==> config.mk <==
export PLATFORM = ihp-sg13g2
export DESIGN_NAME = as5311_emu
export DESIGN_NICKNAME = d
export VERILOG_FILES = /design/src/rtl/as5311_emu.sv
export SDC_FILE = /design/constraint.sdc
export NUM_CORES = 1
export LEC_CHECK = 0
export BUFFER_PORTS_ARGS = -buffer_cell sg13g2_buf_2
export CORE_UTILIZATION = 45
export CTS_BUF_LIST = sg13g2_buf_4 sg13g2_buf_8
export DETAILED_ROUTE_END_ITERATION = 8
export GPL_ROUTABILITY_DRIVEN = 1
export PLACE_DENSITY = 0.77
export SLEW_MARGIN = 20
export SYNTH_ARGS = -nofsm -noshare
export SYNTH_HDL_FRONTEND = slang
export SYNTH_SLANG_ARGS = --single-unit
==> constraint.sdc <==
create_clock -name clk -period 1.2 [get_ports clk]
set_input_delay 0.18 -clock clk [delete_from_list [all_inputs] [get_ports clk]]
set_output_delay 0.18 -clock clk [all_outputs]
set_load 0.02 [all_outputs]
==> src/rtl/as5311_emu.sv <==
// AS5311-style SSI slave emulator: 18-bit {value, status, parity} frames over a resynchronised SSI link.
// Optional parity-error injection port is enabled by defining AS5311_EMU_PARITY_ERR_EN.
`timescale 1ns / 1ps

module as5311_emu #(
    parameter int unsigned SYNC_STAGES = 2,
    parameter bit          IDLE_DO     = 1'b1
) (
    input  logic        clk,
    input  logic        rst_n,
    input  logic        ssi_clk,
    input  logic        ssi_cs,
    output logic        ssi_do,
    input  logic [11:0] pos_in,
    input  logic [11:0] mag_in,
    input  logic [4:0]  status_in,
`ifdef AS5311_EMU_PARITY_ERR_EN
    input  logic        inject_perr,
`endif
    output logic        frame_done,
    output logic        frame_abort,
    output logic        frame_mag,
    output logic        busy,
    output logic [15:0] frame_count
);

    typedef enum logic [1:0] {
        StIdle  = 2'd0,
        StShift = 2'd1,
        StOver  = 2'd2
    } state_e;

    state_e                 r_state, w_state_d;
    logic [SYNC_STAGES-1:0] r_clk_sync, r_cs_sync;
    logic                   r_clk_prev, r_cs_prev;
    logic [17:0]            r_frame, w_frame_d;
    logic [4:0]             r_cnt, w_cnt_d;
    logic                   r_do, w_do_d;
    logic                   r_done, w_done_d;
    logic                   r_abort, w_abort_d;
    logic                   r_mag, w_mag_d;
    logic [15:0]            r_count, w_count_d;

    logic        w_clk_s, w_cs_s;
    logic        w_clk_rise, w_cs_rise, w_cs_fall;
    logic        w_perr;
    logic [11:0] w_value;
    logic        w_par;

    assign w_clk_s    = r_clk_sync[SYNC_STAGES-1];
    assign w_cs_s     = r_cs_sync[SYNC_STAGES-1];
    assign w_clk_rise = w_clk_s & ~r_clk_prev;
    assign w_cs_rise  = w_cs_s & ~r_cs_prev;
    assign w_cs_fall  = ~w_cs_s & r_cs_prev;

`ifdef AS5311_EMU_PARITY_ERR_EN
    assign w_perr = inject_perr;
`else
    assign w_perr = 1'b0;
`endif

    // ssi_clk low at the chip-select fall selects a magnetic-field frame
    assign w_value = w_clk_s ? pos_in : mag_in;
    assign w_par   = (^{w_value, status_in}) ^ w_perr;

    always_ff @(posedge clk) begin
        if (!rst_n) begin
            r_clk_sync <= '1;
            r_cs_sync  <= '1;
            r_clk_prev <= 1'b1;
            r_cs_prev  <= 1'b1;
            r_state    <= StIdle;
            r_frame    <= '0;
            r_cnt      <= '0;
            r_do       <= IDLE_DO;
            r_done     <= 1'b0;
            r_abort    <= 1'b0;
            r_mag      <= 1'b0;
            r_count    <= '0;
        end else begin
            r_clk_sync <= {r_clk_sync[SYNC_STAGES-2:0], ssi_clk};
            r_cs_sync  <= {r_cs_sync[SYNC_STAGES-2:0], ssi_cs};
            r_clk_prev <= w_clk_s;
            r_cs_prev  <= w_cs_s;
            r_state    <= w_state_d;
            r_frame    <= w_frame_d;
            r_cnt      <= w_cnt_d;
            r_do       <= w_do_d;
            r_done     <= w_done_d;
            r_abort    <= w_abort_d;
            r_mag      <= w_mag_d;
            r_count    <= w_count_d;
        end
    end

    always_comb begin
        w_state_d = r_state;
        w_frame_d = r_frame;
        w_cnt_d   = r_cnt;
        w_do_d    = r_do;
        w_done_d  = 1'b0;
        w_abort_d = 1'b0;
        w_mag_d   = r_mag;
        w_count_d = r_count;
        unique case (r_state)
            StIdle: begin
                if (w_cs_fall) begin
                    w_state_d = StShift;
                    w_frame_d = {w_value, status_in, w_par};
                    w_mag_d   = ~w_clk_s;
                    w_cnt_d   = '0;
                    w_do_d    = 1'b0;
                end
            end
            StShift: begin
                // chip-select rise wins over a coincident clock rise
                if (w_cs_rise) begin
                    w_abort_d = 1'b1;
                    w_do_d    = IDLE_DO;
                    w_state_d = StIdle;
                end else if (w_clk_rise) begin
                    w_do_d    = r_frame[17];
                    w_frame_d = {r_frame[16:0], 1'b0};
                    w_cnt_d   = r_cnt + 5'd1;
                    if (r_cnt == 5'd17) begin
                        w_state_d = StOver;
                    end
                end
            end
            StOver: begin
                if (w_cs_rise) begin
                    w_done_d  = 1'b1;
                    w_count_d = r_count + 16'd1;
                    w_do_d    = IDLE_DO;
                    w_state_d = StIdle;
                end else if (w_clk_rise) begin
                    w_do_d = 1'b0;
                end
            end
            default: begin
                w_state_d = StIdle;
            end
        endcase
    end

    assign ssi_do      = r_do;
    assign frame_done  = r_done;
    assign frame_abort = r_abort;
    assign frame_mag   = r_mag;
    assign busy        = (r_state != StIdle);
    assign frame_count = r_count;

endmodule

==> ihp-sg13g2_excerpts/config.mk <==
# Some lines of ihp-sg13g2/config.mk
# A value set with ?= is a default, which the design's own settings replace.
export DONT_USE_CELLS += \
sg13g2_lgcp_1 \
sg13g2_sighold \
sg13g2_slgcp_1 \
sg13g2_dfrbp_2
export IO_PLACER_V ?= Metal2
export IO_PLACER_H ?= Metal3
export MIN_ROUTING_LAYER    ?= Metal2
export MAX_ROUTING_LAYER    ?= Metal5
==> ihp-sg13g2_excerpts/tech.lef <==
# Some lines of ihp-sg13g2/lef/sg13g2_tech.lef
LAYER Metal1
  TYPE ROUTING ;
  DIRECTION HORIZONTAL ;
  PITCH 0.42 ;
  WIDTH 0.16 ;
END Metal1
LAYER Metal2
  TYPE ROUTING ;
  DIRECTION VERTICAL ;
  PITCH 0.48 ;
  WIDTH 0.20 ;
END Metal2
LAYER Metal3
  TYPE ROUTING ;
  DIRECTION HORIZONTAL ;
  PITCH 0.42 ;
  WIDTH 0.20 ;
END Metal3
LAYER Metal4
  TYPE ROUTING ;
  DIRECTION VERTICAL ;
  PITCH 0.48 ;
  WIDTH 0.20 ;
END Metal4
LAYER Metal5
  TYPE ROUTING ;
  DIRECTION HORIZONTAL ;
  PITCH 0.42 ;
  WIDTH 0.20 ;
END Metal5
# Some lines of ihp-sg13g2/lef/sg13g2_stdcell.lef
SITE CoreSite
  CLASS CORE ;
  SIZE 0.48 BY 3.78 ;
END CoreSite
==> ihp-sg13g2_excerpts/setRC.tcl <==
# Some lines of ihp-sg13g2/setRC.tcl
# Resistance in kohm and capacitance in pF, per um of wire. Final timing uses extracted values instead.
set_layer_rc -layer Metal2 -resistance 2.53519E-03 -capacitance 1.69121E-04
set_layer_rc -layer Metal3 -resistance 1.54329E-03 -capacitance 1.82832E-04
set_layer_rc -layer Metal4 -resistance 6.31424E-04 -capacitance 1.66454E-04
set_layer_rc -layer Metal5 -resistance 6.84051E-04 -capacitance 8.57431E-05
set_wire_rc -signal -resistance 2.07259E-03 -capacitance 1.73072E-04
set_wire_rc -clock -resistance 2.48603E-03 -capacitance 1.44812E-04
==> ihp-sg13g2_excerpts/cells.lib <==
/* Excerpt of the cell library that the flow read, with its values unchanged. It holds, for a
   selection of cell families, the type with the most total area after synthesis. Some cells of the
   worst setup path after synthesis are included. Delay tables are given for some arcs of that path,
   cut to the rows and columns near its slews and loads. Where several tables fit an arc's edges,
   the slowest sets its delay; tables that set no delay on this path are left out. Everything else
   is left out. */
/* ihp-sg13g2/lib/sg13g2_stdcell_typ_1p20V_25C.lib */
library (sg13g2_stdcell_typ_1p20V_25C) {
  delay_model : table_lookup;
  capacitive_load_unit (1,pf);
  leakage_power_unit : "1pW";
  time_unit : "1ns";
  voltage_unit : "1V";
  nom_temperature : 25;
  nom_voltage : 1.2;
  operating_conditions (sg13g2_stdcell_typ_1p20V_25C) {
    process : 1;
    temperature : 25;
    voltage : 1.2;
  }
  lu_table_template (TIMING_DELAY_7x7ds1) {
    variable_1 : input_net_transition;
    variable_2 : total_output_net_capacitance;
  }
  cell (sg13g2_and4_1) {
    area : 14.5152;
    pin (X) {
      direction : "output";
      function : "(A*B*C*D)";
      max_capacitance : 0.3;
      timing () {
        related_pin : "D";
        timing_sense : positive_unate;
        timing_type : combinational;
        cell_rise (TIMING_DELAY_7x7ds1) {
          index_1 ("0.0186, 0.0966, 0.174");
          index_2 ("0.001, 0.0234");
          values ( \
            "0.139669, 0.222515", \
            "0.167619, 0.250848", \
            "0.188147, 0.272422" \
          );
        }
      }
    }
    pin (A) {
      direction : "input";
      capacitance : 0.00236977;
    }
    pin (B) {
      direction : "input";
      capacitance : 0.00249579;
    }
    pin (C) {
      direction : "input";
      capacitance : 0.00249119;
    }
    pin (D) {
      direction : "input";
      capacitance : 0.00249915;
    }
  }
  cell (sg13g2_buf_8) {
    area : 23.5872;
    pin (X) {
      direction : "output";
      function : "A";
      max_capacitance : 2.4;
      timing () {
        related_pin : "A";
        timing_sense : positive_unate;
        timing_type : combinational;
        cell_rise (TIMING_DELAY_7x7ds1) {
          index_1 ("0.0186, 0.0966, 0.174");
          index_2 ("0.001, 0.1872, 0.312");
          values ( \
            "0.0558704, 0.128711, 0.172578", \
            "0.0936785, 0.167695, 0.211413", \
            "0.118276, 0.194256, 0.23788" \
          );
        }
      }
    }
    pin (A) {
      direction : "input";
      capacitance : 0.00856578;
    }
  }
  cell (sg13g2_dfrbpq_1) {
    area : 48.9888;
    cell_leakage_power : 510.516;
    pin (Q) {
      direction : "output";
      function : "IQ";
      max_capacitance : 0.3;
      timing () {
        related_pin : "CLK";
        timing_sense : non_unate;
        timing_type : rising_edge;
        cell_rise (TIMING_DELAY_7x7ds1) {
          index_1 ("0.0186, 0.0966");
          index_2 ("0.001, 0.0234");
          values ( \
            "0.156312, 0.221556", \
            "0.193883, 0.259702" \
          );
        }
      }
    }
    pin (CLK) {
      direction : "input";
      capacitance : 0.00276968;
    }
    pin (D) {
      direction : "input";
      capacitance : 0.00141962;
    }
    pin (RESET_B) {
      direction : "input";
      capacitance : 0.00508666;
    }
    ff (IQ,IQN) {
      clear : "RESET_B'";
      clocked_on : "CLK";
      next_state : "D";
    }
  }
  cell (sg13g2_mux2_1) {
    area : 18.144;
    cell_leakage_power : 246.339;
    pin (X) {
      direction : "output";
      function : "(!S*A0)+(S*A1)";
      max_capacitance : 0.3;
    }
    pin (A0) {
      direction : "input";
      capacitance : 0.00278055;
    }
    pin (A1) {
      direction : "input";
      capacitance : 0.00288461;
    }
    pin (S) {
      direction : "input";
      capacitance : 0.00505031;
    }
  }
  cell (sg13g2_nand4_1) {
    area : 10.8864;
    pin (Y) {
      direction : "output";
      function : "!(A*B*C*D)";
      max_capacitance : 0.3;
      timing () {
        related_pin : "C";
        timing_sense : negative_unate;
        timing_type : combinational;
        cell_fall (TIMING_DELAY_7x7ds1) {
          index_1 ("0.0186, 0.0966");
          index_2 ("0.001, 0.0234");
          values ( \
            "0.0791897, 0.257114", \
            "0.10484, 0.287102" \
          );
        }
      }
    }
    pin (A) {
      direction : "input";
      capacitance : 0.00287103;
    }
    pin (B) {
      direction : "input";
      capacitance : 0.00301034;
    }
    pin (C) {
      direction : "input";
      capacitance : 0.00302907;
    }
    pin (D) {
      direction : "input";
      capacitance : 0.00299934;
    }
  }
  cell (sg13g2_nor2b_2) {
    area : 12.7008;
    pin (Y) {
      direction : "output";
      function : "!(A+!B_N)";
      max_capacitance : 0.6;
      timing () {
        related_pin : "B_N";
        timing_sense : positive_unate;
        timing_type : combinational;
        cell_rise (TIMING_DELAY_7x7ds1) {
          index_1 ("0.0186, 0.0966");
          index_2 ("0.001, 0.0468");
          values ( \
            "0.0785573, 0.213982", \
            "0.116584, 0.252127" \
          );
        }
      }
    }
    pin (A) {
      direction : "input";
      capacitance : 0.00567165;
    }
    pin (B_N) {
      direction : "input";
      capacitance : 0.00268047;
    }
  }
  cell (sg13g2_xnor2_1) {
    area : 14.5152;
    cell_leakage_power : 194.767;
    pin (Y) {
      direction : "output";
      function : "!(A^B)";
      max_capacitance : 0.3;
    }
    pin (A) {
      direction : "input";
      capacitance : 0.00562179;
    }
    pin (B) {
      direction : "input";
      capacitance : 0.00508831;
    }
  }
  cell (sg13g2_xor2_1) {
    area : 14.5152;
    pin (X) {
      direction : "output";
      function : "(A^B)";
      max_capacitance : 0.3;
      timing () {
        related_pin : "B";
        timing_sense : positive_unate;
        timing_type : combinational;
        when : "!A";
        cell_fall (TIMING_DELAY_7x7ds1) {
          index_1 ("0.0966, 0.174, 0.3294");
          index_2 ("0.001, 0.0234");
          values ( \
            "0.112178, 0.174534", \
            "0.133433, 0.197358", \
            "0.163567, 0.230612" \
          );
        }
      }
    }
    pin (A) {
      direction : "input";
      capacitance : 0.00574527;
    }
    pin (B) {
      direction : "input";
      capacitance : 0.00513561;
    }
  }
}
Word-level counts from Yosys, hierarchy flattened:

Index checks and enable logic that the tools add are counted.

* bits in registers: 51
* output and inout port bits: 21
* logic and storage cells: 65

* $add $sub $neg: 2
* equality and inequality tests: 10
* mux-type cells: 22
* bitwise gates (word level): 7
* reduce and logical (&&, ||, !) cells: 12

Operators with widths (count)
* $mux 18: 3
* $pmux 18 s2: 1
* $reduce_xor 17->1: 1
* $add 16x1->16 const B: 1
* $mux 5: 3
* $mux 12: 1
* $reduce_and 4->1: 3
* $mux 2: 5
* $pmux 5 s2: 1
* $ne 3x3->1 const B: 3
* $ne 2x2->1 const B: 4
* $reduce_and 2->1: 4
* $mux 1: 6
* $pmux 2 s3: 1
* $add 5x1->5 const B: 1
* $eq 5x5->1 const B: 1
* $not 1->1: 4
* $reduce_bool 2->1: 2
* $and 1x1->1: 3
* $pmux 1 s3: 1
* $reduce_bool 3->1: 1
* $eq 2x1->1 const B: 1
* $eq 2x2->1 const B: 1
* $logic_not 2->1: 1

Logic depth before layout (Yosys ltp):

* word-level depth: 5
* depth in mapped cells: 8
* mapped depth without buffers: 6

Worst setup path before layout:

OpenSTA, ideal clock, no wires.

* path type: register to register
* from: register r_cs_sync[1]
* to: register r_count[14] (netlist: frame_count[14])
* setup time: 122 ps
* arrival: 1132 ps
* data required time: 1078 ps
* setup slack: -54 ps
* stages on the path, launching flop included: 8
* cells stage by stage: dfrbpq_1 > nor2b_2 > and4_2 > and4_1 > buf_8 > nand4_1 > xor2_1 > nor2_1

* word-level cells in the longest chain between the ends: 2

RTL lines
* from (decl): line 34 `logic [SYNC_STAGES-1:0] r_clk_sync, r_cs_sync;`
* from (signal assigned): line 82 `r_cs_sync <= {r_cs_sync[SYNC_STAGES-2:0], ssi_cs};`
* $and 1x1->1: line 53 `assign w_cs_rise = w_cs_s & ~r_cs_prev;`
* $reduce_and 2->1 (no line)
* to (signal assigned): line 92 `r_count <= w_count_d;`
* to (decl): line 42 `logic [15:0] r_count, w_count_d;`

No other way between the ends.
A chain may end at the register's enable or synchronous reset.

Final worst setup path:

* from: register r_cs_sync[1]
* to: register r_count[10] (netlist: frame_count[10])

Same word-level chain as after synthesis.

Cells and area after synthesis, for the excerpt's cell types:

Instances and area
* dfrbpq_1: count 51, area of all instances 2498.4 µm²
* xnor2_1: count 23, area of all instances 333.8 µm²
* mux2_1: count 16, area of all instances 290.3 µm²
* xor2_1: count 16, area of all instances 232.2 µm²
* buf_8: count 2, area of all instances 47.2 µm²
* nand4_1: count 4, area of all instances 43.5 µm²
* and4_1: count 2, area of all instances 29.0 µm²
* nor2b_2: count 2, area of all instances 25.4 µm²
* types not in the excerpt (23): count 151, area of all instances 1314.8 µm²
* all cells: count 267, area of all instances 4814.8 µm²

Slew, load and delay along the worst setup path after synthesis:

OpenSTA, ideal clock, no wires.

* path type: register to register
* launch clock arrival: 0.0000 ns

Arc by arc
* dfrbpq_1: timing arc CLK->Q, transitions rise->rise, input transition 0.0000 ns, fanout 3, output load 0.0073 pF, arc delay 0.1656 ns
* nor2b_2: timing arc B_N->Y, transitions rise->rise, input transition 0.0412 ns, fanout 9, output load 0.0288 pF, arc delay 0.1718 ns
* and4_2: timing arc C->X, transitions rise->rise, input transition 0.1359 ns, fanout 4, output load 0.0139 pF, arc delay 0.2331 ns
* and4_1: timing arc D->X, transitions rise->rise, input transition 0.0646 ns, fanout 1, output load 0.0087 pF, arc delay 0.1848 ns
* buf_8: timing arc A->X, transitions rise->rise, input transition 0.0625 ns, fanout 10, output load 0.0354 pF, arc delay 0.0907 ns
* nand4_1: timing arc C->Y, transitions rise->fall, input transition 0.0328 ns, fanout 1, output load 0.0050 pF, arc delay 0.1162 ns
* xor2_1: timing arc B->X, transitions fall->fall, input transition 0.1111 ns, fanout 1, output load 0.0028 pF, arc delay 0.1213 ns
* nor2_1: timing arc B->Y, transitions fall->rise, input transition 0.0543 ns, fanout 1, output load 0.0014 pF, arc delay 0.0484 ns

* arrival: 1.1318 ns
* data required time: 1.0778 ns
* setup slack: -0.0541 ns

==> results.tsv <==
stage	metric	value	unit
status	status	finished, final reports clean	
global_route	first-pass GRT wire length	13200	um
clock_network	number of CTS-inserted buffers	9	
synth	Distinct cells, synth	31	
clock_network	clock-pin slew on the worst setup and hold paths	50	ps
route	DR vias/cell	5.31	
floorplanning	die area	19200	um^2
floorplanning	Initial Utilization	47.7	%
route	drt initial violations	121	
synth	cell taking the most area after synthesis	dfrbpq_1	
synth	synthesized flop and latch total	51	
critical_path	crit path cell chain	nor2b_2, and4_2, and4_1, buf_8, nand4_1, xor2_1, nor2_1	
synth	Area contributors post-synth	dfrbpq_1 52%, xnor2_1 6.9%, mux2_1 6.0%	
sta	final hold violation count	0	
power	combinational fraction of design power	8.8	%
synth	Avg Cell Area, Syn	18.0	um^2
flow_run	max-cap violations	0	
final_layout	Layout Nets	436	
critical_path	Top Family by Delay on Critical Path	simple AND/OR/NAND/NOR gates	
route	DR vias	2154	
clock_network	clock buffer depth	2	
floorplanning	core area	10100	um^2
place	Inst Count DP	387	
global_route	vias in the first global route	2153	
worst_hold_path	HP Class	in -> reg	
sta	unrepaired setup endpoints after global routing	yes	
critical_path	R2R Setup Slk	4	ps
sta	clk_skew	4.89	ps
power	PwrDens	537	nW/um^2
critical_path	crit path capture	frame_count[10]	
power	clock group share of total power	20.0	%
critical_path	slowest stage delay, CP	190	ps
critical_path	critical path class	reg -> reg	
place	number of I/O port buffers	53	
clock_network	CTS Root Cell	buf_4	
power	Sw Share	16.0	%
synth	synth warn	1	
synth	Seq/Total Area, Yosys	51.9	%
final_layout	fin cells	406	
route	Initial DRT Pass Iterations	4	
floorplanning	I/O pin count	54	
route	WL/cell	20.9	um
critical_path	Worst path depth	7	
critical_path	CP Launch Type	flip-flop	
clock_network	CTS tree	built	
synth	Simple-Gate Fraction of Synth Area	17.5	%
critical_path	critical path data required time	1300	ps
critical_path	crit path buf inv count	1	
global_route	largest net degree at the start of global routing	9	
route	Final Routed Wirelength	8470	um
floorplanning	Tap Count	0	
global_route	initial antenna violation count	0	
final_layout	Fill cells	550	
synth	largest family of logic cells by synthesized area	simple AND/OR/NAND/NOR gates	
sta	WHS	108	ps
floorplanning	Die W	138	um
synth	cells after synthesis	267	
critical_path	r2r endpoint	frame_count[10]	
clock_network	clock latency on the worst-skew pair	230	ps
sta	Max Fclk	836	MHz
critical_path	critical path data arrival time	1300	ps
floorplanning	standard-cell rows	26	
global_route	Overall Global Routing Usage	6.01	%
floorplanning	DIE HEIGHT	138	um
place	Final HPWL DP	6650	um
power	Leak	279	nW
power	net switching power	522	uW
route	DR DRC count	0	
power	internal power	2.75	mW
sta	worst-margin pin slew	233	ps
route	Post-DRT Antenna Nets	0	
clock_network	CTS hold repair buffers	0	
critical_path	Worst setup EP type	flip-flop	
final_layout	# diodes	0	
sta	max-fanout violation count	0	
sta	min cycle time layout	1200	ps
place	routability congestion estimate	0.465	
final_layout	share of cells above drive strength 1	20.0	%
critical_path	reg2reg path depth	7	
synth	Main synth FF type	dfrbpq_1	
critical_path	Worst Path Max Fanout	6	
sta	setup TNS	0	ps
critical_path	CP max-delay cell	and4_2	
power	maximum VDD drop	7.37	mV
power	part of the power in registers	71.1	%
global_route	grt total ovfl	0	
final_layout	area grow syn2layout	26.5	%
sta	relative slew slack	90.7	%
clock_network	CTS sink count	51	
synth	Compound-Gate Fraction of Synth Area	9.41	%
critical_path	R2R Path Start	r_cs_sync[1]	
clock_network	CTS H-Tree Depth	3	
synth	xor/xnor share of the synthesized area	11.8	%
power	Final Power	3.27	mW
sta	Final Max Tran Viols	0	
critical_path	CP startpoint	r_cs_sync[1]	
synth	Synth top area share	51.9	%
sta	Tcrit/Tclk final	99.7	%
synth	Synth Cell Area	4820	um^2
synth	post-synthesis mux area share	6.03	%
sta	Setup Viol. Count Final	0	
[layout make-up]
class                   count  area [um^2]  area share, %
repair buffers             88          884           14.5
tie cells                  51          370           6.08
clock inverters             5         27.2          0.447
flip-flops and latches     51         2500           41.0
inverters                   5         27.2          0.447
multi-input cells         197         2150           35.4
clock buffers               9          131           2.14
[flip-flops by register name, indices dropped and copies added (netlist names), 2 cells and up]
| name | count |
|---|---|
| r_cnt | 5 |
| r_clk_sync | 2 |
| r_frame | 18 |
| r_state | 2 |
| frame_count | 16 |
| r_cs_sync | 2 |
[per-layer routing]
layer   share of wire [%]  track usage, %  vias to the layer above  wire [um]
Metal1                  -               -                     1186          -
Metal2                 62            17.4                      923       5270
Metal3                 36            7.90                       45       3040
Metal4                2.0               0                        0        166
Metal5                  0               0                        -          0
[through the flow]
| stage | utilization (%) | cell area, um^2 | setup slack [ps] |
|---|---|---|---|
| finish | 60.3 | 6090 | 4.18 |
| global route | 60.3 | 6090 | -85.0 |
| CTS | 59.4 | 6000 | -3.55 |
| detailed placement | 57.8 | 5840 | 2.39 |
| global placement | 57.8 | 5840 | 19.6 |
| floorplan | - | 5180 | -54.1 |
[worst min path at each step]
stage / startpoint / endpoint / slack [ps] / cells after the start
after floorplan: r_clk_sync[0] / r_clk_sync[1] / 250 / 1
after global placement: r_clk_sync[0] / r_clk_sync[1] / 260 / 1
after detailed placement: r_cs_sync[0] / r_cs_sync[1] / 260 / 1
after CTS: ssi_cs / r_cs_sync[0] / 100 / 2
after global routing: ssi_clk / r_clk_sync[0] / 80 / 2
final: ssi_cs / r_cs_sync[0] / 110 / 2
[kinds of logic (layout without fill, tap and decap cells)]
logic type	count (synthesis)	count (layout)
AO/OA/AOI/OAI	46	46
XOR/XNOR	39	39
buffers and inverters	18	107
flip-flops	51	51
multiplexers	16	16
other	1	51
AND/OR/NAND/NOR	96	96
[worst reg2reg max path: cells and delay by family (launching register included)]
kind | cells | stage delay, ps
xor+xnor | 1 | 130
buf+inv | 1 | 90
flops | 1 | 180
simple gates | 5 | 670
[cell usage in the layout, fill, tap and decap left out, drive strengths merged]
cell,synthesis,final
xor2,16,16
or3,1,1
a221oi,1,1
and2,3,3
mux2,16,16
nand2,28,28
nor2,26,26
and3,2,2
nor4,3,3
nand3,6,6
inv,5,10
xnor2,23,23
dfrbpq,51,51
nand2b,11,11
a21oi,21,21
nand4,4,4
buf,13,97
and4,3,3
tiehi,1,51
o21ai,7,7
nor2b,3,3
nor3,3,3
a22oi,17,17
or2,3,3
[what timing repair did]
action | 4_1_cts | 5_1_grt
endpoints found under the setup margin | 2 | 24
resized for setup | 0 | 8
setup buffers | 0 | 5
pin swaps | 1 | 4
[synthesized netlist by cell type (6+ instances only)]
master     n
o21ai_1    7
nand2b_1  11
nor2_1    24
a22oi_1   17
mux2_1    16
xnor2_1   23
xor2_1    16
a21oi_1   21
nand2_1   27
buf_1     10
nand3_1    6
dfrbpq_1  51
[power groups by stage]
| stage | Combinational (mW) | Sequential, mW | Clock, mW |
|---|---|---|---|
| 6_report | 0.289 | 2.33 | 0.655 |
| 3_3_place_gp | 0.275 | 2.36 | 0 |
| 4_1_cts | 0.281 | 2.33 | 0.681 |
| 2_1_floorplan | 0.183 | 2.36 | 0 |
| 3_5_place_dp | 0.279 | 2.36 | 0 |
| 5_1_grt | 0.317 | 2.32 | 0.751 |
(Power assumes the default switching activity.)
